This run uses the IHP SG13G2 PDK with a modified .lib file. The gates' delay, capacitance and power values were changed, so the results differ from those of the original IHP SG13G2. The other PDK files (.lef, .gds, wire RC) are unchanged.

### src/rtl/mii_frame_scheduler_if.sv
// ---------------------------------------------------------------------------
// mii_frame_scheduler_if
//
// Purpose: groups the signals exchanged between the frame scheduler and the
// 64-bit MII frame generator.
//
// Signals:
//   i_gen_tx_data  [DATA_WIDTH] generator o_tx_data (generator -> scheduler)
//   i_gen_tx_ctrl  [CTRL_WIDTH] generator o_tx_ctrl (generator -> scheduler)
//   o_start        [1]          start pulse         (scheduler -> generator)
//   o_interrupt    [8]          interrupt code      (scheduler -> generator)
//
// Modports:
//   master : scheduler side
//   slave  : generator side
// ---------------------------------------------------------------------------
interface mii_frame_scheduler_if #(
    parameter int DATA_WIDTH = 64,
    parameter int CTRL_WIDTH = DATA_WIDTH / 8
);
    logic [DATA_WIDTH-1:0] i_gen_tx_data;
    logic [CTRL_WIDTH-1:0] i_gen_tx_ctrl;
    logic                  o_start;
    logic [7:0]            o_interrupt;

    modport master (
        input  i_gen_tx_data,
        input  i_gen_tx_ctrl,
        output o_start,
        output o_interrupt
    );

    modport slave (
        output i_gen_tx_data,
        output i_gen_tx_ctrl,
        input  o_start,
        input  o_interrupt
    );
endinterface

### src/rtl/mii_frame_scheduler.sv
// ---------------------------------------------------------------------------
// mii_frame_scheduler
//
// Purpose: sequences the 64-bit MII frame generator. Issues single-cycle
// start pulses with a per-frame interrupt code, detects end-of-frame from the
// generator's terminate block, inserts a programmable inter-frame gap and
// stops after a programmed number of frames (or runs continuously).
//
// Ports:
//   clk            clock, rising edge
//   i_rst          synchronous active-high reset
//   i_enable       run request (level)
//   i_frame_count  frames per run, 0 = continuous
//   i_gap_cycles   idle cycles between terminate and next start
//   i_err_mode     interrupt code used for errored frames
//   i_err_period   every Nth frame is errored, 0 = never
//   bus            generator link (tx data/ctrl in, start/interrupt out)
//   o_busy         high in START, WAIT_EOF and GAP
//   o_done         run complete (normally or by watchdog)
//   o_timeout      sticky: run aborted by the watchdog
//   o_frames_sent  terminates detected in the current run
//
// Build option:
//   MII_FRAME_SCHED_TIMEOUT_EN  when defined, a watchdog aborts WAIT_EOF after
//                               FRAME_TIMEOUT cycles; otherwise o_timeout is 0
//                               and WAIT_EOF waits indefinitely.
// ---------------------------------------------------------------------------
module mii_frame_scheduler #(
    parameter int         DATA_WIDTH     = 64,
    parameter int         CTRL_WIDTH     = DATA_WIDTH / 8,
    parameter logic [7:0] TERMINATE_CODE = 8'hFD,
    parameter int         CNT_WIDTH      = 16,
    parameter int         GAP_WIDTH      = 8,
    parameter int         FRAME_TIMEOUT  = 128
) (
    input  logic                 clk,
    input  logic                 i_rst,
    input  logic                 i_enable,
    input  logic [CNT_WIDTH-1:0] i_frame_count,
    input  logic [GAP_WIDTH-1:0] i_gap_cycles,
    input  logic [7:0]           i_err_mode,
    input  logic [7:0]           i_err_period,
    mii_frame_scheduler_if.master bus,
    output logic                 o_busy,
    output logic                 o_done,
    output logic                 o_timeout,
    output logic [CNT_WIDTH-1:0] o_frames_sent
);

    typedef enum logic [2:0] {
        S_IDLE,
        S_START,
        S_WAIT_EOF,
        S_GAP,
        S_DONE
    } state_t;

    state_t               state_reg;
    logic [CNT_WIDTH-1:0] frame_count_reg;
    logic [GAP_WIDTH-1:0] gap_reg;
    logic [GAP_WIDTH-1:0] gap_cnt_reg;
    logic [7:0]           err_mode_reg;
    logic [7:0]           err_period_reg;
    logic [7:0]           err_cnt_reg;
    logic [7:0]           interrupt_reg;
    logic [CNT_WIDTH-1:0] frames_sent_reg;

    // Interrupt code and countdown for the frame about to start. The code is
    // registered on the transition into START so it is valid during the
    // start pulse. Leaving IDLE the run settings are being latched in the
    // same cycle, so they are taken straight from the inputs.
    logic [7:0]           sel_period;
    logic [7:0]           sel_mode;
    logic [7:0]           sel_cnt;
    logic [7:0]           interrupt_next;
    logic [7:0]           err_cnt_next;
    logic                 term_match;
    logic [CNT_WIDTH-1:0] frames_sent_next;

    always_comb begin
        sel_period = err_period_reg;
        sel_mode   = err_mode_reg;
        sel_cnt    = err_cnt_reg;
        if (state_reg == S_IDLE) begin
            sel_period = i_err_period;
            sel_mode   = i_err_mode;
            sel_cnt    = i_err_period;
        end
        interrupt_next = 8'h00;
        if (sel_period != 8'd0 && sel_cnt == 8'd1) begin
            interrupt_next = sel_mode;
        end
        err_cnt_next = (sel_cnt == 8'd1) ? sel_period : sel_cnt - 8'd1;

        term_match = (bus.i_gen_tx_ctrl == CTRL_WIDTH'(1)) &&
                     (bus.i_gen_tx_data[DATA_WIDTH-1 -: 8] == TERMINATE_CODE);
        frames_sent_next = frames_sent_reg + CNT_WIDTH'(1);
    end

    // Only the top byte of the data bus carries the terminate character.
    logic unused_data;
    assign unused_data = ^bus.i_gen_tx_data[DATA_WIDTH-9:0];

`ifdef MII_FRAME_SCHED_TIMEOUT_EN
    localparam int WD_WIDTH = $clog2(FRAME_TIMEOUT + 1);
    logic [WD_WIDTH-1:0] wd_cnt_reg;
    logic                timeout_reg;
`else
    logic [31:0] unused_timeout;
    assign unused_timeout = 32'(FRAME_TIMEOUT);
`endif

    always_ff @(posedge clk) begin
        if (i_rst) begin
            state_reg       <= S_IDLE;
            frame_count_reg <= '0;
            gap_reg         <= '0;
            gap_cnt_reg     <= '0;
            err_mode_reg    <= 8'h00;
            err_period_reg  <= 8'h00;
            err_cnt_reg     <= 8'h00;
            interrupt_reg   <= 8'h00;
            frames_sent_reg <= '0;
`ifdef MII_FRAME_SCHED_TIMEOUT_EN
            wd_cnt_reg      <= '0;
            timeout_reg     <= 1'b0;
`endif
        end else begin
            case (state_reg)
                S_IDLE: begin
                    if (i_enable) begin
                        frame_count_reg <= i_frame_count;
                        gap_reg         <= i_gap_cycles;
                        err_mode_reg    <= i_err_mode;
                        err_period_reg  <= i_err_period;
                        frames_sent_reg <= '0;
                        interrupt_reg   <= interrupt_next;
                        err_cnt_reg     <= err_cnt_next;
`ifdef MII_FRAME_SCHED_TIMEOUT_EN
                        timeout_reg     <= 1'b0;
`endif
                        state_reg       <= S_START;
                    end
                end

                S_START: begin
`ifdef MII_FRAME_SCHED_TIMEOUT_EN
                    wd_cnt_reg <= '0;
`endif
                    state_reg <= S_WAIT_EOF;
                end

                S_WAIT_EOF: begin
                    if (term_match) begin
                        frames_sent_reg <= frames_sent_next;
                        if (frame_count_reg != '0 && frames_sent_next == frame_count_reg) begin
                            state_reg <= S_DONE;
                        end else if (!i_enable) begin
                            // Graceful stop: the frame in flight has completed.
                            state_reg <= S_IDLE;
                        end else if (gap_reg == '0) begin
                            interrupt_reg <= interrupt_next;
                            err_cnt_reg   <= err_cnt_next;
                            state_reg     <= S_START;
                        end else begin
                            gap_cnt_reg <= gap_reg;
                            state_reg   <= S_GAP;
                        end
                    end
`ifdef MII_FRAME_SCHED_TIMEOUT_EN
                    else if (wd_cnt_reg == WD_WIDTH'(FRAME_TIMEOUT - 1)) begin
                        timeout_reg <= 1'b1;
                        state_reg   <= S_DONE;
                    end else begin
                        wd_cnt_reg <= wd_cnt_reg + WD_WIDTH'(1);
                    end
`endif
                end

                S_GAP: begin
                    // GAP is entered with the counter at gap, so the state
                    // lasts exactly gap cycles before the next start.
                    if (gap_cnt_reg == GAP_WIDTH'(1)) begin
                        if (i_enable) begin
                            interrupt_reg <= interrupt_next;
                            err_cnt_reg   <= err_cnt_next;
                            state_reg     <= S_START;
                        end else begin
                            state_reg <= S_IDLE;
                        end
                    end else begin
                        gap_cnt_reg <= gap_cnt_reg - GAP_WIDTH'(1);
                    end
                end

                S_DONE: begin
                    if (!i_enable) begin
                        state_reg <= S_IDLE;
                    end
                end

                default: state_reg <= S_IDLE;
            endcase
        end
    end

    assign bus.o_start     = (state_reg == S_START);
    assign bus.o_interrupt = interrupt_reg;
    assign o_busy          = (state_reg == S_START) || (state_reg == S_WAIT_EOF) ||
                             (state_reg == S_GAP);
    assign o_done          = (state_reg == S_DONE);
    assign o_frames_sent   = frames_sent_reg;
`ifdef MII_FRAME_SCHED_TIMEOUT_EN
    assign o_timeout       = timeout_reg;
`else
    assign o_timeout       = 1'b0;
`endif

endmodule

### src/flat_wrapper.sv
// flat-port wrapper written by rule: the top's interface ports become plain ports
module mii_frame_scheduler_flat 
#(
    parameter int         DATA_WIDTH     = 64,
    parameter int         CTRL_WIDTH     = DATA_WIDTH / 8,
    parameter logic [7:0] TERMINATE_CODE = 8'hFD,
    parameter int         CNT_WIDTH      = 16,
    parameter int         GAP_WIDTH      = 8,
    parameter int         FRAME_TIMEOUT  = 128
)
  (clk, i_rst, i_enable, i_frame_count, i_gap_cycles, i_err_mode, i_err_period, o_busy, o_done, o_timeout, o_frames_sent, bus_i_gen_tx_data, bus_i_gen_tx_ctrl, bus_o_start, bus_o_interrupt);
  mii_frame_scheduler_if #(.DATA_WIDTH(DATA_WIDTH), .CTRL_WIDTH(CTRL_WIDTH)) bus_i ();
  input  logic clk;
  input  logic i_rst;
  input  logic i_enable;
  input  logic [CNT_WIDTH-1:0] i_frame_count;
  input  logic [GAP_WIDTH-1:0] i_gap_cycles;
  input  logic [7:0] i_err_mode;
  input  logic [7:0] i_err_period;
  output logic o_busy;
  output logic o_done;
  output logic o_timeout;
  output logic [CNT_WIDTH-1:0] o_frames_sent;
  input wire logic [$bits(bus_i.i_gen_tx_data)-1:0] bus_i_gen_tx_data;
  input wire logic [$bits(bus_i.i_gen_tx_ctrl)-1:0] bus_i_gen_tx_ctrl;
  output wire logic [$bits(bus_i.o_start)-1:0] bus_o_start;
  output wire logic [$bits(bus_i.o_interrupt)-1:0] bus_o_interrupt;
  assign bus_i.i_gen_tx_data = bus_i_gen_tx_data;
  assign bus_i.i_gen_tx_ctrl = bus_i_gen_tx_ctrl;
  assign bus_o_start = bus_i.o_start;
  assign bus_o_interrupt = bus_i.o_interrupt;
  mii_frame_scheduler #(.DATA_WIDTH(DATA_WIDTH), .CTRL_WIDTH(CTRL_WIDTH), .TERMINATE_CODE(TERMINATE_CODE), .CNT_WIDTH(CNT_WIDTH), .GAP_WIDTH(GAP_WIDTH), .FRAME_TIMEOUT(FRAME_TIMEOUT)) u_core (.clk(clk), .i_rst(i_rst), .i_enable(i_enable), .i_frame_count(i_frame_count), .i_gap_cycles(i_gap_cycles), .i_err_mode(i_err_mode), .i_err_period(i_err_period), .bus(bus_i), .o_busy(o_busy), .o_done(o_done), .o_timeout(o_timeout), .o_frames_sent(o_frames_sent));
endmodule
### config.mk
export PLATFORM = ihp-sg13g2
export DESIGN_NAME = mii_frame_scheduler_flat
export DESIGN_NICKNAME = d
export VERILOG_FILES = /design/src/rtl/mii_frame_scheduler_if.sv /design/src/rtl/mii_frame_scheduler.sv /design/src/flat_wrapper.sv
export SDC_FILE = /design/constraint.sdc
export NUM_CORES = 1
export LEC_CHECK = 0
export CORE_ASPECT_RATIO = 0.9
export CORE_MARGIN = 22
export CORE_UTILIZATION = 43
export CTS_CLUSTER_DIAMETER = 150
export DETAILED_ROUTE_END_ITERATION = 10
export DONT_BUFFER_PORTS = 1
export LIB_FILES = /design/modified/sg13g2_stdcell_typ_1p20V_25C.lib
export PLACE_DENSITY_LB_ADDON = 0.05
export SLEW_MARGIN = 20
export SYNTH_ARGS = -nofsm -noshare
export SYNTH_HDL_FRONTEND = slang
export SYNTH_SLANG_ARGS = --single-unit
### constraint.sdc
create_clock -name clk -period 4.6 [get_ports clk]
set_clock_uncertainty 0.15 [all_clocks]
set_input_delay 0.23 -clock clk [delete_from_list [all_inputs] [get_ports clk]]
set_output_delay 0.23 -clock clk [all_outputs]
set_load 0.1 [all_outputs]
### ihp-sg13g2_excerpts/config.mk
# Excerpt of ihp-sg13g2/config.mk
# A value set with ?= is a default, which the design's own settings replace.
export DONT_USE_CELLS += \
sg13g2_lgcp_1 \
sg13g2_sighold \
sg13g2_slgcp_1 \
sg13g2_dfrbp_2
export IO_PLACER_V ?= Metal2
export IO_PLACER_H ?= Metal3
export CORE_MARGIN ?= 17.5
export PLACE_DENSITY ?= 0.65
export MIN_ROUTING_LAYER    ?= Metal2
export MAX_ROUTING_LAYER    ?= Metal5
### ihp-sg13g2_excerpts/tech.lef
# Excerpt of ihp-sg13g2/lef/sg13g2_tech.lef
LAYER Metal1
  TYPE ROUTING ;
  DIRECTION HORIZONTAL ;
  PITCH 0.42 ;
  WIDTH 0.16 ;
END Metal1
LAYER Metal2
  TYPE ROUTING ;
  DIRECTION VERTICAL ;
  PITCH 0.48 ;
  WIDTH 0.20 ;
END Metal2
LAYER Metal3
  TYPE ROUTING ;
  DIRECTION HORIZONTAL ;
  PITCH 0.42 ;
  WIDTH 0.20 ;
END Metal3
LAYER Metal4
  TYPE ROUTING ;
  DIRECTION VERTICAL ;
  PITCH 0.48 ;
  WIDTH 0.20 ;
END Metal4
LAYER Metal5
  TYPE ROUTING ;
  DIRECTION HORIZONTAL ;
  PITCH 0.42 ;
  WIDTH 0.20 ;
END Metal5
# Excerpt of ihp-sg13g2/lef/sg13g2_stdcell.lef
SITE CoreSite
  CLASS CORE ;
  SIZE 0.48 BY 3.78 ;
END CoreSite
### ihp-sg13g2_excerpts/setRC.tcl
# Excerpt of ihp-sg13g2/setRC.tcl
# kohm/um and pF/um, for estimates until the routed wires are extracted.
set_layer_rc -layer Metal2 -resistance 2.53519E-03 -capacitance 1.69121E-04
set_layer_rc -layer Metal3 -resistance 1.54329E-03 -capacitance 1.82832E-04
set_layer_rc -layer Metal4 -resistance 6.31424E-04 -capacitance 1.66454E-04
set_layer_rc -layer Metal5 -resistance 6.84051E-04 -capacitance 8.57431E-05
set_wire_rc -signal -resistance 2.07259E-03 -capacitance 1.73072E-04
set_wire_rc -clock -resistance 2.48603E-03 -capacitance 1.44812E-04
### ihp-sg13g2_excerpts/modified/cells.lib
/* Modified .lib (not the original IHP SG13G2 values) */
/* Excerpt of the modified library that the flow read. Cells: for some kinds of gate, the type with
   the most total area after synthesis of the first run. It also covers part of the worst setup path
   after synthesis of the first run. Delay tables are given for some arcs of that path, cut to the
   rows and columns near its slews and loads. Of an arc's conditions, only those that set its delay
   on the path are kept. The other tables are samples, cut to their first index points. Everything
   else is left out. */
/* /design/modified/sg13g2_stdcell_typ_1p20V_25C.lib (modified) */
library (sg13g2_stdcell_typ_1p20V_25C) {
  delay_model : table_lookup;
  capacitive_load_unit (1,pf);
  leakage_power_unit : "1pW";
  time_unit : "1ns";
  voltage_unit : "1V";
  nom_voltage : 1.2;
  power_lut_template (POWER_7x7ds1) {
    variable_1 : input_transition_time;
    variable_2 : total_output_net_capacitance;
  }
  lu_table_template (TIMING_DELAY_7x7ds1) {
    variable_1 : input_net_transition;
    variable_2 : total_output_net_capacitance;
  }
  power_lut_template (passive_POWER_7x1ds1) {
    variable_1 : input_transition_time;
  }
  cell (sg13g2_a21oi_1) {
    area : 9.072;
    cell_leakage_power : 101.885;
    pin (Y) {
      direction : "output";
      function : "!((A1*A2)+B1)";
      internal_power () {
        related_pin : "B1";
        rise_power (POWER_7x7ds1) {
          index_1 ("0.0186, 0.0966, 0.174");
          index_2 ("0.001, 0.0234, 0.039");
          values ( \
            "0.00200635, 0.00240666, 0.00236973", \
            "0.00195317, 0.00218401, 0.00222698", \
            "0.00209094, 0.00211552, 0.00216876" \
          );
        }
      }
    }
    pin (A1) {
      direction : "input";
      capacitance : 0.00337559;
    }
    pin (A2) {
      direction : "input";
      capacitance : 0.00341543;
    }
    pin (B1) {
      direction : "input";
      capacitance : 0.00322368;
    }
  }
  cell (sg13g2_a221oi_1) {
    area : 14.5152;
    pin (Y) {
      direction : "output";
      function : "!((A1*A2)+(B1*B2)+C1)";
      timing () {
        related_pin : "A2";
        timing_sense : negative_unate;
        timing_type : combinational;
        when : "(A1 * B1 * !B2 * !C1)";
        cell_rise (TIMING_DELAY_7x7ds1) {
          index_1 ("0.0966, 0.174");
          index_2 ("0.001, 0.0234");
          values ( \
            "0.195043, 0.458242", \
            "0.221979, 0.488921" \
          );
        }
      }
    }
    pin (A1) {
      direction : "input";
      capacitance : 0.00332254;
    }
    pin (A2) {
      direction : "input";
      capacitance : 0.00336277;
    }
    pin (B1) {
      direction : "input";
      capacitance : 0.00327547;
    }
    pin (B2) {
      direction : "input";
      capacitance : 0.00338306;
    }
    pin (C1) {
      direction : "input";
      capacitance : 0.00319861;
    }
  }
  cell (sg13g2_and2_1) {
    area : 9.072;
    cell_leakage_power : 147.243;
    pin (X) {
      direction : "output";
      function : "(A*B)";
      timing () {
        related_pin : "A";
        timing_sense : positive_unate;
        timing_type : combinational;
        cell_rise (TIMING_DELAY_7x7ds1) {
          index_1 ("0.0186, 0.0966");
          index_2 ("0.001, 0.0234, 0.039");
          values ( \
            "0.0742532, 0.151292, 0.200239", \
            "0.110306, 0.188434, 0.237297" \
          );
        }
      }
    }
    pin (A) {
      direction : "input";
      capacitance : 0.00315277;
    }
    pin (B) {
      direction : "input";
      capacitance : 0.00314479;
    }
  }
  cell (sg13g2_buf_1) {
    area : 7.2576;
    cell_leakage_power : 125.761;
    pin (X) {
      direction : "output";
      function : "A";
    }
    pin (A) {
      direction : "input";
      capacitance : 0.00201442;
    }
  }
  cell (sg13g2_buf_16) {
    area : 45.36;
    pin (X) {
      direction : "output";
      function : "A";
      timing () {
        related_pin : "A";
        timing_sense : positive_unate;
        timing_type : combinational;
        cell_rise (TIMING_DELAY_7x7ds1) {
          index_1 ("0.6408, 1.263, 2.5074");
          index_2 ("0.001, 0.3744, 0.624");
          values ( \
            "0.198283, 0.288123, 0.33004", \
            "0.262487, 0.367933, 0.41078", \
            "0.350586, 0.478078, 0.523322" \
          );
        }
      }
    }
    pin (A) {
      direction : "input";
      capacitance : 0.0151744;
    }
  }
  cell (sg13g2_dfrbpq_1) {
    area : 48.9888;
    cell_leakage_power : 602.409;
    pin (Q) {
      direction : "output";
      function : "IQ";
      timing () {
        related_pin : "CLK";
        timing_sense : non_unate;
        timing_type : rising_edge;
        cell_rise (TIMING_DELAY_7x7ds1) {
          index_1 ("0.0186, 0.0966");
          index_2 ("0.108, 0.18");
          values ( \
            "0.684426, 0.983191", \
            "0.741401, 1.04036" \
          );
        }
      }
    }
    pin (CLK) {
      direction : "input";
      capacitance : 0.00249271;
      internal_power () {
        rise_power (passive_POWER_7x1ds1) {
          index_1 ("0.0186, 0.0966");
          values ( \
            "0.0115991, 0.0111935" \
          );
        }
      }
    }
    pin (D) {
      direction : "input";
      capacitance : 0.00127766;
    }
    pin (RESET_B) {
      direction : "input";
      capacitance : 0.00457799;
    }
    ff (IQ,IQN) {
      clear : "RESET_B'";
      clocked_on : "CLK";
      next_state : "D";
    }
  }
  cell (sg13g2_inv_1) {
    area : 5.4432;
    cell_leakage_power : 76.8639;
    pin (Y) {
      direction : "output";
      function : "!(A)";
      timing () {
        related_pin : "A";
        timing_sense : negative_unate;
        timing_type : combinational;
        cell_rise (TIMING_DELAY_7x7ds1) {
          index_1 ("0.0186, 0.0966, 0.174");
          index_2 ("0.001, 0.0234");
          values ( \
            "0.024472, 0.101027", \
            "0.0474017, 0.151581", \
            "0.0588566, 0.191626" \
          );
        }
      }
    }
    pin (A) {
      direction : "input";
      capacitance : 0.00275275;
    }
  }
  cell (sg13g2_mux2_1) {
    area : 18.144;
    cell_leakage_power : 253.729;
    pin (X) {
      direction : "output";
      function : "(!S*A0)+(S*A1)";
      timing () {
        related_pin : "S";
        timing_sense : negative_unate;
        timing_type : combinational;
        when : "(A0 * !A1)";
        cell_fall (TIMING_DELAY_7x7ds1) {
          index_1 ("0.0186, 0.0966");
          index_2 ("0.001, 0.0234, 0.039");
          values ( \
            "0.149696, 0.221059, 0.260076", \
            "0.185751, 0.257037, 0.296186" \
          );
        }
      }
    }
    pin (A0) {
      direction : "input";
      capacitance : 0.00275274;
    }
    pin (A1) {
      direction : "input";
      capacitance : 0.00285576;
    }
    pin (S) {
      direction : "input";
      capacitance : 0.00499981;
    }
  }
  cell (sg13g2_nand2_1) {
    area : 7.2576;
    cell_leakage_power : 67.4338;
    pin (Y) {
      direction : "output";
      function : "!(A*B)";
      internal_power () {
        related_pin : "B";
        rise_power (POWER_7x7ds1) {
          index_1 ("0.0186, 0.0966, 0.174");
          index_2 ("0.001, 0.0234, 0.039");
          values ( \
            "0.00210997, 0.00226955, 0.00224286", \
            "0.00194495, 0.00212231, 0.00212793", \
            "0.00207079, 0.0020556, 0.00209574" \
          );
        }
      }
    }
    pin (A) {
      direction : "input";
      capacitance : 0.00372285;
    }
    pin (B) {
      direction : "input";
      capacitance : 0.00384177;
    }
  }
  cell (sg13g2_nand4_1) {
    area : 10.8864;
    pin (Y) {
      direction : "output";
      function : "!(A*B*C*D)";
      timing () {
        related_pin : "C";
        timing_sense : negative_unate;
        timing_type : combinational;
        cell_fall (TIMING_DELAY_7x7ds1) {
          index_1 ("0.0966, 0.174, 0.3294");
          index_2 ("0.001, 0.0234");
          values ( \
            "0.107985, 0.295715", \
            "0.126446, 0.322565", \
            "0.153714, 0.370791" \
          );
        }
      }
    }
    pin (A) {
      direction : "input";
      capacitance : 0.00370363;
    }
    pin (B) {
      direction : "input";
      capacitance : 0.00388334;
    }
    pin (C) {
      direction : "input";
      capacitance : 0.0039075;
    }
    pin (D) {
      direction : "input";
      capacitance : 0.00386915;
    }
  }
  cell (sg13g2_nor2_1) {
    area : 7.2576;
    cell_leakage_power : 95.362;
    pin (Y) {
      direction : "output";
      function : "!(A+B)";
      timing () {
        related_pin : "B";
        timing_sense : negative_unate;
        timing_type : combinational;
        cell_rise (TIMING_DELAY_7x7ds1) {
          index_1 ("0.0186, 0.0966, 0.174");
          index_2 ("0.001, 0.0234, 0.039");
          values ( \
            "0.0453679, 0.214892, 0.330211", \
            "0.0746474, 0.260081, 0.375528", \
            "0.090463, 0.302655, 0.419749" \
          );
        }
      }
    }
    pin (A) {
      direction : "input";
      capacitance : 0.00395288;
    }
    pin (B) {
      direction : "input";
      capacitance : 0.00379478;
    }
  }
  cell (sg13g2_o21ai_1) {
    area : 9.072;
    cell_leakage_power : 91.1808;
    pin (Y) {
      direction : "output";
      function : "!((A1+A2)*B1)";
      timing () {
        related_pin : "A1";
        timing_sense : negative_unate;
        timing_type : combinational;
        cell_rise (TIMING_DELAY_7x7ds1) {
          index_1 ("0.0966, 0.174");
          index_2 ("0.001, 0.0234");
          values ( \
            "0.0905809, 0.24323", \
            "0.10819, 0.269577" \
          );
        }
      }
    }
    pin (A1) {
      direction : "input";
      capacitance : 0.00286582;
    }
    pin (A2) {
      direction : "input";
      capacitance : 0.00283951;
    }
    pin (B1) {
      direction : "input";
      capacitance : 0.00272819;
    }
  }
  cell (sg13g2_or3_1) {
    area : 12.7008;
    cell_leakage_power : 175.569;
    pin (X) {
      direction : "output";
      function : "(A+B+C)";
      timing () {
        related_pin : "A";
        timing_sense : positive_unate;
        timing_type : combinational;
        cell_rise (TIMING_DELAY_7x7ds1) {
          index_1 ("0.0186, 0.0966, 0.174");
          index_2 ("0.001, 0.0234, 0.039");
          values ( \
            "0.0658475, 0.134841, 0.179425", \
            "0.107551, 0.176947, 0.22149", \
            "0.135904, 0.206413, 0.250918" \
          );
        }
      }
    }
    pin (A) {
      direction : "input";
      capacitance : 0.00324279;
    }
    pin (B) {
      direction : "input";
      capacitance : 0.00315954;
    }
    pin (C) {
      direction : "input";
      capacitance : 0.00300385;
    }
  }
  cell (sg13g2_tiehi) {
    area : 7.2576;
    cell_leakage_power : 78.9699;
    pin (L_HI) {
      direction : "output";
      function : "1";
    }
  }
  cell (sg13g2_xnor2_1) {
    area : 14.5152;
    cell_leakage_power : 136.337;
    pin (Y) {
      direction : "output";
      function : "!(A^B)";
      timing () {
        related_pin : "A";
        timing_sense : non_unate;
        timing_type : combinational;
        cell_rise (TIMING_DELAY_7x7ds1) {
          index_1 ("0.0186, 0.0966, 0.174");
          index_2 ("0.001, 0.0234");
          values ( \
            "0.0777864, 0.266573", \
            "0.117171, 0.312574", \
            "0.141637, 0.352305" \
          );
        }
      }
    }
    pin (A) {
      direction : "input";
      capacitance : 0.00640884;
    }
    pin (B) {
      direction : "input";
      capacitance : 0.00580067;
    }
  }
}
The following results are with the modified .lib, not the original.
---- Yosys cells after proc, flatten, opt, wreduce, memory -nomap -nowiden ----
Cells that the tools add are included.
cells by class
  add/subtract/negate cells ............... 3
  equal/unequal tests ..................... 18
  multiplexer cells ....................... 37
  reduce and logical (&&, ||, !) cells .... 17
operators with widths
  operator                 count
  $mux W8                  22
  $pmux W8 S3              2
  $mux W16                 2
  $pmux W16 S2             1
  $eq A8 B1 Y1 const B     3
  $mux W3                  6
  $add A16 B1 Y16 const B  1
  $eq A16 B16 Y1           1
  $pmux W8 S2              1
  $reduce_bool A16 Y1      1
  $sub A8 B1 Y8 const B    2
  $pmux W3 S5              1
  $ne A2 B2 Y1 const B     6
  $reduce_and A6 Y1        2
  $eq A8 B8 Y1 const B     1
  $logic_not A8 Y1         1
  $reduce_bool A8 Y1       1
  $eq A3 B2 Y1 const B     2
  $ne A2 B1 Y1 const B     3
  $reduce_and A4 Y1        1
  $reduce_bool A2 Y1       2
  $eq A3 B1 Y1 const B     1
  $eq A3 B3 Y1 const B     1
  $logic_and A1 B1 Y1      3
  7 further kinds          8
word-level totals
  input port bits ......................... 115
  register bits after elaboration ......... 83
  word-level logic and storage cells ...... 84
  output and inout port bits .............. 28

---- Depth between registers and ports, before layout ----
Gate-level depths: netlist of the first run.
  word-level depth ........................ 10
  gate-level depth with buffers ........... 13

---- Worst setup path after synthesis of the first run ----
No wires, ideal clock.
  path kind ............................... reg2reg
  start ................................... register u_core.frames_sent_reg[1] (netlist: u_core.o_frames_sent[1])
  end ..................................... register u_core.err_cnt_reg[5]
  clock period less this slack ............ 3194 ps
  setup time .............................. 190 ps
  arrival time ............................ 2854 ps
  path slack .............................. 1406 ps
  required time ........................... 4260 ps
  cell stages (with the launch flop) ...... 11
  path through ............................ dfrbpq_1 > buf_16 > nand4_1 > nor4_2 > nand3_1 > a221oi_1 > nand4_1 > o21ai_1 > buf_8 > mux2_1 > nor2_1
between the ends
  cells in the longest elaborated chain, start to end .. 5
RTL lines
  item                         RTL line                    source
  start: declaration           mii_frame_scheduler.sv:66   logic [CNT_WIDTH-1:0] frames_sent_reg;
  start signal: assignment     mii_frame_scheduler.sv:155  frames_sent_reg <= frames_sent_next;
  $add A16 B1 Y16              mii_frame_scheduler.sv:97   frames_sent_next = frames_sent_reg + CNT_WIDTH'(1);
  $eq A16 B16 Y1               mii_frame_scheduler.sv:156  if (frame_count_reg != '0 && frames_sent_next == frame_count_reg) begin
  $logic_and A1 B1 Y1          mii_frame_scheduler.sv:156
  $ne A2 B2 Y1 (no line)       --
  $reduce_and A6 Y1 (no line)  --
  end signal: assignment       mii_frame_scheduler.sv:138  err_cnt_reg <= err_cnt_next;
  end signal: assignment       mii_frame_scheduler.sv:163  err_cnt_reg <= err_cnt_next;
  end signal: assignment       mii_frame_scheduler.sv:186  err_cnt_reg <= err_cnt_next;
  end: declaration             mii_frame_scheduler.sv:64   logic [7:0] err_cnt_reg;
No other way between the ends.
A chain may end at the register's enable or synchronous reset.

---- Final worst setup path of the first run ----
  start ................................... register u_core.frames_sent_reg[4] (netlist: u_core.o_frames_sent[4])
  end ..................................... register u_core.interrupt_reg[7] (netlist: u_core.bus.o_interrupt[7])
between the ends
  cells in the longest elaborated chain, start to end .. 5
RTL lines
  item                         RTL line                    source
  $add A16 B1 Y16              mii_frame_scheduler.sv:97
  $eq A16 B16 Y1               mii_frame_scheduler.sv:156
  $logic_and A1 B1 Y1          mii_frame_scheduler.sv:156
  $ne A2 B2 Y1 (no line)       --
  $reduce_and A6 Y1 (no line)  --
  end signal: assignment       mii_frame_scheduler.sv:137  interrupt_reg <= interrupt_next;
  end signal: assignment       mii_frame_scheduler.sv:162  interrupt_reg <= interrupt_next;
  end signal: assignment       mii_frame_scheduler.sv:185  interrupt_reg <= interrupt_next;
  end: declaration             mii_frame_scheduler.sv:65   logic [7:0] interrupt_reg;
No other way between the ends.

---- Use of the excerpt's cells after synthesis of the first run ----
cells by type
  cell type                      count  total area (um2)
  dfrbpq_1                       83     4066.1
  nand2_1                        117    849.1
  a21oi_1                        77     698.5
  o21ai_1                        41     372.0
  nor2_1                         49     355.6
  buf_1                          44     319.3
  mux2_1                         17     308.4
  xnor2_1                        15     217.7
  inv_1                          27     147.0
  buf_16                         3      136.1
  a221oi_1                       9      130.6
  nand4_1                        11     119.8
  and2_1                         12     108.9
  or3_1                          6      76.2
  tiehi                          1      7.3
  types not in the excerpt (25)  172    2065.9
  total                          684    9978.5

---- Worst setup path after synthesis of the first run, arc by arc ----
No wires, ideal clock.
launch
  path kind ............................... reg2reg
  clock arrival at the launching flip-flop .. 0.0000 ns
arcs
  cell type  arc       edge in and out  input transition (ns)  output load (pF)  cell delay (ns)
  dfrbpq_1   CLK to Q  rise to rise     0.0000                 0.1154            0.7017
  buf_16     A to X    rise to rise     0.7082                 0.0302            0.2124
  nand4_1    D to Y    rise to fall     0.0493                 0.0215            0.2651
  nor4_2     B to Y    fall to rise     0.2729                 0.0306            0.4497
  nand3_1    A to Y    rise to fall     0.4300                 0.0066            0.1796
  a221oi_1   A2 to Y   fall to rise     0.1456                 0.0040            0.2482
  nand4_1    C to Y    rise to fall     0.1627                 0.0096            0.1985
  o21ai_1    A1 to Y   fall to rise     0.1641                 0.0185            0.2311
  buf_8      A to X    rise to rise     0.2102                 0.0455            0.1421
  mux2_1     S to X    rise to fall     0.0431                 0.0037            0.1696
  nor2_1     B to Y    fall to rise     0.0408                 0.0013            0.0558
end of the path
  arrival time ............................ 2.8537 ns
  required time ........................... 4.2598 ns
  path slack .............................. 1.4061 ns

The following results are with the modified .lib, not the original.
==> summary.md, run 1 <==
| Metric | Value |
|---|---|
| Outcome | finished with violations |
| Failing checks | max-fanout violations |
| PD cells | 208 nW/µm² |
| Non-Filler Instances | 830 |
| CP Capture Type | register |
| Clock share of power | 32.7% |
| XOR/XNOR share of the synthesized area | 3.20% |
| # IOs | 143 |
| Post-CTS resize count | 0 |
| Pins over their fanout limit | 1 |
| Tcrit/Tclk final | 80.6% |
| Post-synthesis compound-gate area fraction | 15.5% |
| Num rows | 38 |
| Avg Inst Size Synth | 14.6 µm² |
| Internal | 0.00186 W |
| Most common cell in the netlist | nand2_1 |
| Worst-path fanout max | 8 |
| Switching power | 0.000564 W |
| Pre-antenna DRT Iters | 5 |
| First DRT Iteration DRCs | 243 |
| CTS tree | done |
| R2R depth | 11 |
| Initial core utilization | 43.3% |
| Final HPWL DP | 15,900 µm |
| Area contributors post-synth | dfrbpq_1 (41%), nand2_1 (8.5%), a21oi_1 (7.0%) |
| Setup_tns | 0 ns |
| HP Class | in2reg |
| Die width | 205 µm |
| Largest family of logic cells by synthesized area | simple AND/OR/NAND/NOR gates |
| Largest net degree at the start of global routing | 67 |
| Unique cell type count in the Yosys netlist | 40 |
| Max Clock Freq | 270 MHz |
| Vias per cell | 5.90 |
| Initial antenna violation count | 0 |
| Wirelength per Cell | 25.8 µm |
| P_leak | 990 nW |
| Worst slew pin tran | 1.15 ns |
| Vias in the first global route | 5,042 |
| Routed via count | 4,901 |
| RSZ-0062 raised after global routing | no |
| Yosys warning total | 1 |
| RD Place Congestion | 0.567 |
| Final hold vios | 0 |
| Max-cap viol count | 0 |
| Clock Path Buffers | 2 |
| Post-synthesis register bit count | 83 |
| CTS Root Cell | buf_8 |
| Mux cell area share after synthesis | 4.09% |
| Register area share after synthesis | 40.7% |
| Hold slack | 0.0319 ns |
| Startpoint types | register |
| Worst-Skew Late Latency | 0.28 ns |
| Comb pwr share | 18.8% |
| Max IR drop VDD | 4410 µV |
| Ant diodes | 0 |
| Area Growth Syn to Fin | 17.0% |
| Finished Core Util | 50.7% |
| # DRC | 0 |
| CTS Sinks | 83 |
| Simple-gate area share of the yosys netlist | 26.3% |
| Finish-stage setup viols | 0 |
| Port buffer count | 0 |
| Cells after Synth | 684 |
| # placed instances | 745 |
| Switching part of the total | 23.3% |
| Postcts setup bufs | 0 |
| Synthesized area | 9980 µm² |
| Worst Path Arrival | 3.64 ns |
| Max-slew violation count | 0 |
| Synth cell count leaders | nand2_1 (117), dfrbpq_1 (83), a21oi_1 (77) |
| Post-route minimum period | 3.71 ns |
| Final WL | 21,400 µm |
| Worst reg-to-reg setup slack | 0.89 ns |
| Tot GR Track Use | 7.48% |
| DRT antenna net count | 0 |
| Final layout net count | 934 |
| Htree depth | 4 |
| First-pass GRT wire length | 33,200 µm |
| TAP cells | 0 |
| Flop pwr share | 48.5% |
| DIE AREA | 38,600 µm² |
| Core area | 23,000 µm² |
| Number of fill cells | 1,394 |
| Main synth FF type | dfrbpq_1 |
| Clk slew on worst S/H paths | 0.03 ns |
| Crit path required time | 4.53 ns |
| Post-synth top area share | 40.7% |
| Setup Crit Path Kind | reg2reg |
| Total global routing overflow | 0 |
| Die Span Y | 189 µm |
| Slew Limit Headroom | 54.1% |
| Share of cells above drive strength 1 | 3.86% |
| CTS Buf Count | 17 |
| WHS Path Cells | 2 |
| Yosys top cell by area | dfrbpq_1 |
-- final cells by class --
cell class	instances	area [µm²]	area share, %
clock buffers	17	749	6.42
repair buffers	100	1120	9.63
clock inverters	13	70.8	0.606
multi-input cells	505	4900	42.0
flip-flops and latches	83	4070	34.8
tie cells	84	610	5.22
inverters	28	154	1.32
-- per-layer routing --
metal   track usage [%]  routed length (µm)
Metal2             17.6               10900
Metal3             12.7               10100
Metal4           0.0685                 407
Metal5                0                  34
-- what timing repair did --
item / CTS / global route
endpoints found under the hold margin: 66 / 2
hold buffers: 43 / 1
endpoints found under the setup margin: 0 / 0
-- cell families after synthesis --
kind of cell              count (synthesis)
muxes                                    22
buffers and inverters                    94
and+or+nand+nor                         304
xor gates and xnor gates                 22
AOI/OAI and AO/OA                       157
other                                     2
DFF                                      83
-- power groups by stage --
stage	Sequential [W]	Clock, W	Combinational (W)
final	0.00118	0.000792	0.000456
after global routing	0.00118	0.000841	0.000511
after CTS	0.00118	0.000811	0.000457
after detailed placement	0.00119	0	0.000420
after global placement	0.00118	0	0.000413
after floorplan	0.00116	0	0.000393
-- cells in the final DEF (no fill, tap or decap), drive strengths merged --
master	n
a21oi	77
or4	1
nand2	117
mux2	22
nor2	49
nand4	11
nor2b	15
nand3b	2
or3	7
a22oi	18
nor3	24
a221oi	9
nand3	20
xor2	7
and3	5
o21ai	41
dfrbpq	83
a21o	12
dlygate4sd3	44
nand2b	13
tiehi	83
nor4	17
xnor2	15
buf	73
or2	8
and4	3
tielo	1
and2	12
inv	41
-- final timing paths --
path / from / endpoint
hold / removal: i_rst / u_core.gap_cnt_reg[1]
hold reg to reg: u_core.err_mode_reg[0] / u_core.err_mode_reg[0]
setup reg to reg: u_core.o_frames_sent[4] / u_core.bus.o_interrupt[7]
setup / recovery: u_core.o_frames_sent[4] / u_core.bus.o_interrupt[7]
-- critical path: stages, from the launching register on --
cell and delay (ns):
dfrbpq_1 0.42, nand4_1 0.44, nor4_2 0.58, nand3_1 0.23, a221oi_1 0.29, nand4_1 0.31
o21ai_1 0.33, buf_1 0.20, buf_1 0.18, buf_1 0.19, nand3_1 0.13, o21ai_1 0.06
-- metrics by stage --
stage / setup WS, ns / total power [W] / cell area, µm²
finish: 0.891 / 0.00242 / 11700
global route: 0.398 / 0.00254 / 11700
CTS: 0.840 / 0.00245 / 11600
detailed placement: 0.907 / 0.00161 / 10100
global placement: 0.970 / 0.00160 / 10100
floorplan: 1.41 / 0.00155 / 10600
Note: power is estimated with default switching activity, not from simulation.
==> inputs of run 2 (changes only) <==
Settings changed: ABC_AREA set to 1.
Clock period 4.6 ns to 3.8 ns, I/O delays scaled along.
The following results are with the modified .lib, not the original.
==> run 2 against run 1 <==
  * The flow still finishes with violations (max-fanout violations)
  * Hold slack gained 0.021 ns
  * Core utilization is 2.8 points higher
  * Sequential power up 56%
==> summary.md, run 2 <==
| Metric | Value |
|---|---|
| Wirelength per Cell | 21.5 µm (-17%) |
| Routed via count | 4,730 (-3.5%) |
| Final setup margin | 0.360 ns (-0.531 ns) |
| First DRT Iteration DRCs | 183 (-25%) |
| Final HPWL DP | 15,200 µm (-4.4%) |
| Post-CTS resize count | 0 (unchanged) |
| Share of cells above drive strength 1 | 3.43% (-0.42 points) |
| Die Span Y | 185 µm (-1.8%) |
| Vias per cell | 5.24 (-11%) |
| Post-synth top area share | 42.8% (+2.0 points) |
| Final layout net count | 1,007 (+7.8%) |
| Slew Limit Headroom | 73.3% (+19 points) |
| Initial core utilization | 43.4% (+0.091 points) |
| Num rows | 37 (-2.6%) |
| Finish-stage setup viols | 0 (unchanged) |
| Final WL | 19,400 µm (-9.3%) |
| Startpoint types | register |
| Die width | 201 µm (-1.9%) |
| Tot GR Track Use | 7.26% (-0.22 points) |
| DRT antenna net count | 0 (unchanged) |
| Most common cell in the netlist | inv_1 |
| P_leak | 898 nW (-9.3%) |
| Htree depth | 4 (unchanged) |
| Largest net degree at the start of global routing | 17 (-75%) |
| Clock Path Buffers | 2 (unchanged) |
| Crit path required time | 3.75 ns (-0.78 ns) |
| Total global routing overflow | 0 (unchanged) |
| RSZ-0062 raised after global routing | no |
| # DRC | 0 (unchanged) |
| Synth cell count leaders | inv_1 (129), nand2_1 (121), o21ai_1 (107) |
| Initial antenna violation count | 0 (unchanged) |
| Cells after Synth | 725 (+6.0%) |
| Synthesized area | 9500 µm² (-4.8%) |
| HP Class | in2reg |
| PD cells | 346 nW/µm² (+66%) |
| Pre-CTS setup slack | 0.185 ns (-0.722 ns) |
| Unique cell type count in the Yosys netlist | 34 (-15%) |
| Ant diodes | 0 (unchanged) |
| CTS Sinks | 83 (unchanged) |
| Port buffer count | 0 (unchanged) |
| Yosys warning total | 1 (unchanged) |
| Max Clock Freq | 291 MHz (+7.8%) |
| Setup_tns | 0 ns (unchanged) |
| Commonest non-fill, non-tap cell in the layout | inv_1 |
| Yosys top cell by area | dfrbpq_1 |
| Core area | 21,900 µm² (-5.0%) |
| Post-synthesis register bit count | 83 (unchanged) |
| Post-route minimum period | 3.44 ns (-0.269 ns) |
| Worst slew pin tran | 0.670 ns (-0.482 ns) |
| Final hold vios | 0 (unchanged) |
| Setup Crit Path Kind | reg2reg |
| FF/Latch Area | 4070 µm² (unchanged) |
| Number of fill cells | 1,296 (-7.0%) |
| Clk slew on worst S/H paths | 0.03 ns (about the same) |
| Failing checks | max-fanout violations |
| DIE AREA | 37,100 µm² (-3.7%) |
| CTS Buf Count | 17 (unchanged) |
| Register area share after synthesis | 42.8% (+2.0 points) |
| TAP cells | 0 (unchanged) |
| Area contributors post-synth | dfrbpq_1 (43%), o21ai_1 (10%), nand2_1 (9.2%) |
| Main synth FF type | dfrbpq_1 |
| Vias in the first global route | 4,979 (-1.2%) |
| Most frequent cells in the layout | inv_1 (142), nand2_1 (121), o21ai_1 (107), dfrbpq_1 (83), tiehi (83) |
| First-pass GRT wire length | 31,000 µm (-6.7%) |
| RD Place Congestion | 0.533 (-6.1%) |
| Worst-path fanout max | 8 (unchanged) |
| Multi-input gate area | 4270 µm² (-13%) |
| Worst Path Arrival | 3.39 ns (-0.25 ns) |
| Area Growth Syn to Fin | 23.1% |
| Outcome | finished with violations |
| CP Capture Type | register |
| CTS tree | done |
| Max-slew violation count | 0 (unchanged) |
| Avg Inst Size Synth | 13.1 µm² (-10%) |
| Hold slack | 0.0528 ns (+0.0209 ns) |
| Max IR drop VDD | 6010 µV (+36%) |
| Pre-antenna DRT Iters | 4 (-1) |
| # IOs | 143 (unchanged) |
| Tcrit/Tclk final | 90.5% (+9.9 points) |
| CTS Root Cell | buf_8 |
| Pins over their fanout limit | 1 (unchanged) |
| Max-cap viol count | 0 (unchanged) |
| Worst-Skew Late Latency | 0.28 ns (about the same) |
## run 2: cell types whose count changed in the layout (fill, tap and decap cells not counted), sizes merged, moves of 12 or more
cell | before | now
a21oi | 77 | 44
a22oi | 18 | 1
buf | 73 | 86
inv | 41 | 143
mux2 | 22 | 8
nand2b | 13 | 25
nand3 | 20 | 32
nand4 | 11 | 24
nor2 | 49 | 18
nor2b | 15 | 31
nor3 | 24 | 7
o21ai | 41 | 107
## run 2: worst paths after layout
path / start / end / slack (ns) / cells past startpoint
worst min-delay path: i_enable / u_core.frame_count_reg[11] / 0.05 / 2
worst max register to register: u_core.o_frames_sent[0] / u_core.gap_cnt_reg[4] / 0.36 / 18
worst max-delay path: u_core.o_frames_sent[0] / u_core.gap_cnt_reg[4] / 0.36 / 18
worst min register to register: u_core.err_mode_reg[6] / u_core.err_mode_reg[6] / 0.27 / 2
## run 2: area by class of cell
class,count,area share (%)
timing repair buffer,112,10.5
clock buffer,17,6.40
inverter,130,6.06
sequential,83,34.7
clock inverter,13,0.605
tie,84,5.21
multi-input combinational,464,36.5
## run 2: report_power, final
part	internal, W	switching [W]	total, W
sequential	0.00160	0.000234	0.00184
combinational	0.000470	0.000776	0.00125
clock	0.000685	0.000277	0.000963
## run 2: cells by family after synthesis
group | count (synthesis) | synth area share [%]
AO/OA/AOI/OAI | 167 | 16.6
XOR/XNOR | 13 | 1.99
buffers and inverters | 176 | 12.1
flip-flops | 83 | 42.8
multiplexers | 8 | 1.53
other | 2 | 0.153
AND/OR/NAND/NOR | 276 | 24.8
## run 2: repair_timing
action                     CTS  global route
hold buffers                43             0
setup endpoints to repair    0            20
setup buffers                0            11
hold endpoints to repair    50             0
## run 2: routing by layer
metal   wire length [µm]  part of all wire (%)  up-vias  track usage [%]
Metal1                 -                     -     2648                -
Metal2              9840                    51     2010             17.1
Metal3              9130                    47       72             12.5
Metal4               443                   2.3        0                0
Metal5                 0                     0        -                0
## run 2: worst max-delay path: stages, from the launching register on
cell and delay, ns:
dfrbpq_1 0.36, nand3_1 0.27, nor2_2 0.16, nand4_1 0.30, nor2b_2 0.16, nand4_1 0.24, nor2b_2 0.14, nand4_1 0.25
nand2_1 0.10, nand2_1 0.06, nand2_1 0.07, nand3_1 0.09, inv_1 0.07, nand3_1 0.25, nand3_1 0.11, buf_2 0.12
buf_1 0.17, nand2_1 0.09, nor2b_1 0.10
## run 2: stage by stage
step                      power, W  instance area (µm²)  utilization, %  std cells
final                      0.00405                11700            53.5        903
after floorplan            0.00285                10100               -        807
after detailed placement   0.00303                10100            46.0        818
after global routing       0.00429                11700            53.5        903
after global placement     0.00301                10100            46.0        818
after CTS                  0.00404                11600            53.0        891
==> inputs of run 3 (changes only) <==
Settings changed: CORE_ASPECT_RATIO 0.9 to unset.
The following results are with the modified .lib, not the original.
==> run 3 against run 2 <==
  * The run still ends with max-fanout violations unresolved
  * Sequential share of layout area grew 0.34 points
  * Register-to-register slack gained 0.02 ns
  * Combinational power is essentially flat
  * Via count grew 1.2%
  * Worst setup slack gained 0.017 ns
  * Non-clock buffer count shrank 12
  * Sequential cell count is the same
  * Clock-buffer cell count is the same
  * Routed wire length shrank 1.3%
  * Core utilization shrank 0.47 points
  * Total power shrank 0.69%
  * Critical path depth shrank 2
  * Largest power group unchanged
==> summary.md, run 3 (same netlist as run 2, synthesis figures left out) <==
| Metric | Value |
|---|---|
| Outcome | finished with violations |
| Failing checks | max-fanout violations |
| Vias in the first global route | 4,868 (-2.2%) |
| CTS Buf Count | 17 (unchanged) |
| Total global routing overflow | 0 (unchanged) |
| # placed instances | 816 (-0.24%) |
| Vias per cell | 5.37 (+2.6%) |
| # DRC | 0 (unchanged) |
| WHS Path Cells | 2 (unchanged) |
| Slowest Stage Delay on Critical Path | 0.35 ns (about the same) |
| Tcrit/Tclk final | 90.1% (-0.44 points) |
| RSZ-0062 raised after global routing | no |
| Final hold vios | 0 (unchanged) |
| DRT antenna net count | 0 (unchanged) |
| Routed via count | 4,788 (+1.2%) |
| Number of fill cells | 1,345 (+3.8%) |
| Wirelength per Cell | 21.5 µm (about the same) |
| Initial antenna violation count | 0 (unchanged) |
| CTS tree | done |
| Worst Path Arrival | 3.36 ns (-0.03 ns) |
| CTS Sinks | 83 (unchanged) |
| First-pass GRT wire length | 30,600 µm (-1.3%) |
| Core area | 21,900 µm² (about the same) |
| Max-slew violation count | 0 (unchanged) |
| TAP cells | 0 (unchanged) |
| Max-cap viol count | 0 (unchanged) |
| Final WL | 19,200 µm (-1.3%) |
| Multi-input gate area | 4270 µm² (unchanged) |
| Worst slew pin tran | 0.687 ns (+0.0171 ns) |
| Share of cells above drive strength 1 | 3.03% (-0.40 points) |
| Setup_tns | 0 ns (unchanged) |
| R2R depth | 16 (-2) |
| Comb pwr share | 30.3% (-0.5 points) |
| Final layout net count | 995 (-1.2%) |
| P_leak | 889 nW (-0.94%) |
| Post-CTS resize count | 0 (unchanged) |
| Port buffer count | 0 (unchanged) |
| HP Class | in2reg |
| Most frequent cells in the layout | inv_1 (142), nand2_1 (121), o21ai_1 (107), dfrbpq_1 (83), tiehi (83) |
| Switching power | 0.00129 W (-0.11%) |
| Worst-Skew Late Latency | 0.28 ns (about the same) |
| Clk slew on worst S/H paths | 0.03 ns (about the same) |
| # IOs | 143 (unchanged) |
| CP Capture Type | register |
| PD cells | 347 nW/µm² (+0.27%) |
| Setup Crit Path Kind | reg2reg |
| Worst-path fanout max | 8 (unchanged) |
| Pins over their fanout limit | 1 (unchanged) |
| Switching part of the total | 32.0% (+0.19 points) |
| Die Span Y | 193 µm (+4.1%) |
| Critical Path, Cell by Cell | nand3_1, nor2_2, nand4_1, nor2b_2, nand4_1, nor2b_2, nand4_1, nand2_1, nand3_1, inv_2, nor2_2, nand3_1, nand3_1, buf_1, nand2b_1, nor2b_1 |
| Clock Path Buffers | 2 (unchanged) |
| RD Place Congestion | 0.492 (-7.8%) |
| Die width | 193 µm (-4.0%) |
| Area Growth Syn to Fin | 21.9% |
| Max IR drop VDD | 3720 µV (-38%) |
| Commonest non-fill, non-tap cell in the layout | inv_1 |
| Startpoint types | register |
| CP most frequent cell | nand3_1 |
| Post-route minimum period | 3.42 ns (-0.0167 ns) |
| Non-Filler Instances | 891 (-1.3%) |
| WHS Endpoint | u_core.err_mode_reg[6] |
| Finish-stage setup viols | 0 (unchanged) |
| CTS Root Cell | buf_8 |
| FF/Latch Area | 4070 µm² (unchanged) |
| First DRT Iteration DRCs | 213 (+16%) |
| FF-to-FF Start | u_core.o_frames_sent[2] |
| Max Clock Freq | 292 MHz (+0.49%) |
| Final HPWL DP | 15,100 µm (-0.38%) |
| Htree depth | 4 (unchanged) |
| Slew Limit Headroom | 72.6% (-0.68 points) |
| Crit Reg-Reg Endpoint | u_core.gap_cnt_reg[0] |
| Largest net degree at the start of global routing | 17 (unchanged) |
| Clock share of power | 23.8% (about the same) |
| Num rows | 39 (+5.4%) |
| Slowest-stage cell, CP | dfrbpq_1 |
| Pre-antenna DRT Iters | 4 (unchanged) |
| Pre-CTS setup slack | 0.289 ns (+0.105 ns) |
| Worst reg-to-reg setup slack | 0.38 ns (+0.02 ns) |
| Final setup margin | 0.377 ns (+0.0167 ns) |
| Tot GR Track Use | 7.22% (-0.044 points) |
| Internal | 0.00273 W (-0.96%) |
| Hold Path Origin | i_enable |
| Crit path required time | 3.73 ns (-0.02 ns) |
| Initial core utilization | 43.5% (about the same) |
| Flop pwr share | 45.8% (+0.4 points) |
| DIE AREA | 37,100 µm² (about the same) |
| Ant diodes | 0 (unchanged) |
[run 3: through the flow]
stage	total power [W]	hold slack, ns	util (%)	area [µm²]
finish	0.00402	0.0190	53.0	11600
global route	0.00425	0.0503	53.0	11600
CTS	0.00404	0.0288	52.9	11600
detailed placement	0.00304	0.200	46.0	10100
global placement	0.00301	0.197	46.0	10100
floorplan	0.00285	0.208	-	10100
[run 3: worst max-delay path by stage]
stage                                        from                   endpoint  slack, ns  cells after the start
after detailed placement  u_core.o_frames_sent[2]  u_core.bus.o_interrupt[3]       0.29                     16
after floorplan           u_core.o_frames_sent[1]      u_core.err_cnt_reg[2]       0.40                     18
after global routing      u_core.o_frames_sent[2]      u_core.gap_cnt_reg[1]       0.06                     17
after global placement    u_core.o_frames_sent[2]  u_core.bus.o_interrupt[5]       0.32                     16
final                     u_core.o_frames_sent[2]      u_core.gap_cnt_reg[0]       0.38                     16
after CTS                 u_core.o_frames_sent[2]  u_core.bus.o_interrupt[3]       0.26                     16
[run 3: layout make-up]
cell class              instances  area share (%)
clock buffers                  17            6.47
clock inverters                13           0.611
inverters                     130            6.12
multi-input cells             464            36.8
flip-flops and latches         83            35.1
tie cells                      84            5.26
repair buffers                100            9.61
[run 3: repair_timing]
action | CTS | global route
hold buffers | 42 | 0
setup buffers | 0 | 2
hold endpoints to repair | 50 | 0
endpoints found under the setup margin | 0 | 12
[run 3: critical path, delay by kind of cell (launching register included)]
family,cells,cell delay [ns]
buffers and inverters,2,0.28
and+or+nand+nor,14,2.45
DFF,1,0.35
[run 3: routing by layer]
metal	up-vias	track usage (%)	routed length, µm
Metal1	2623	-	-
Metal2	2085	18.7	10600
Metal3	80	11.1	8180
Metal4	0	0	400
Metal5	-	0	0
[run 3: power by group through the flow]
stage          Clock (W)  Combinational [W]  Sequential, W
2_1_floorplan          0            0.00103        0.00182
3_3_place_gp           0            0.00116        0.00185
3_5_place_dp           0            0.00118        0.00186
4_1_cts         0.000976            0.00122        0.00185
5_1_grt          0.00101            0.00138        0.00187
6_report        0.000957            0.00122        0.00184
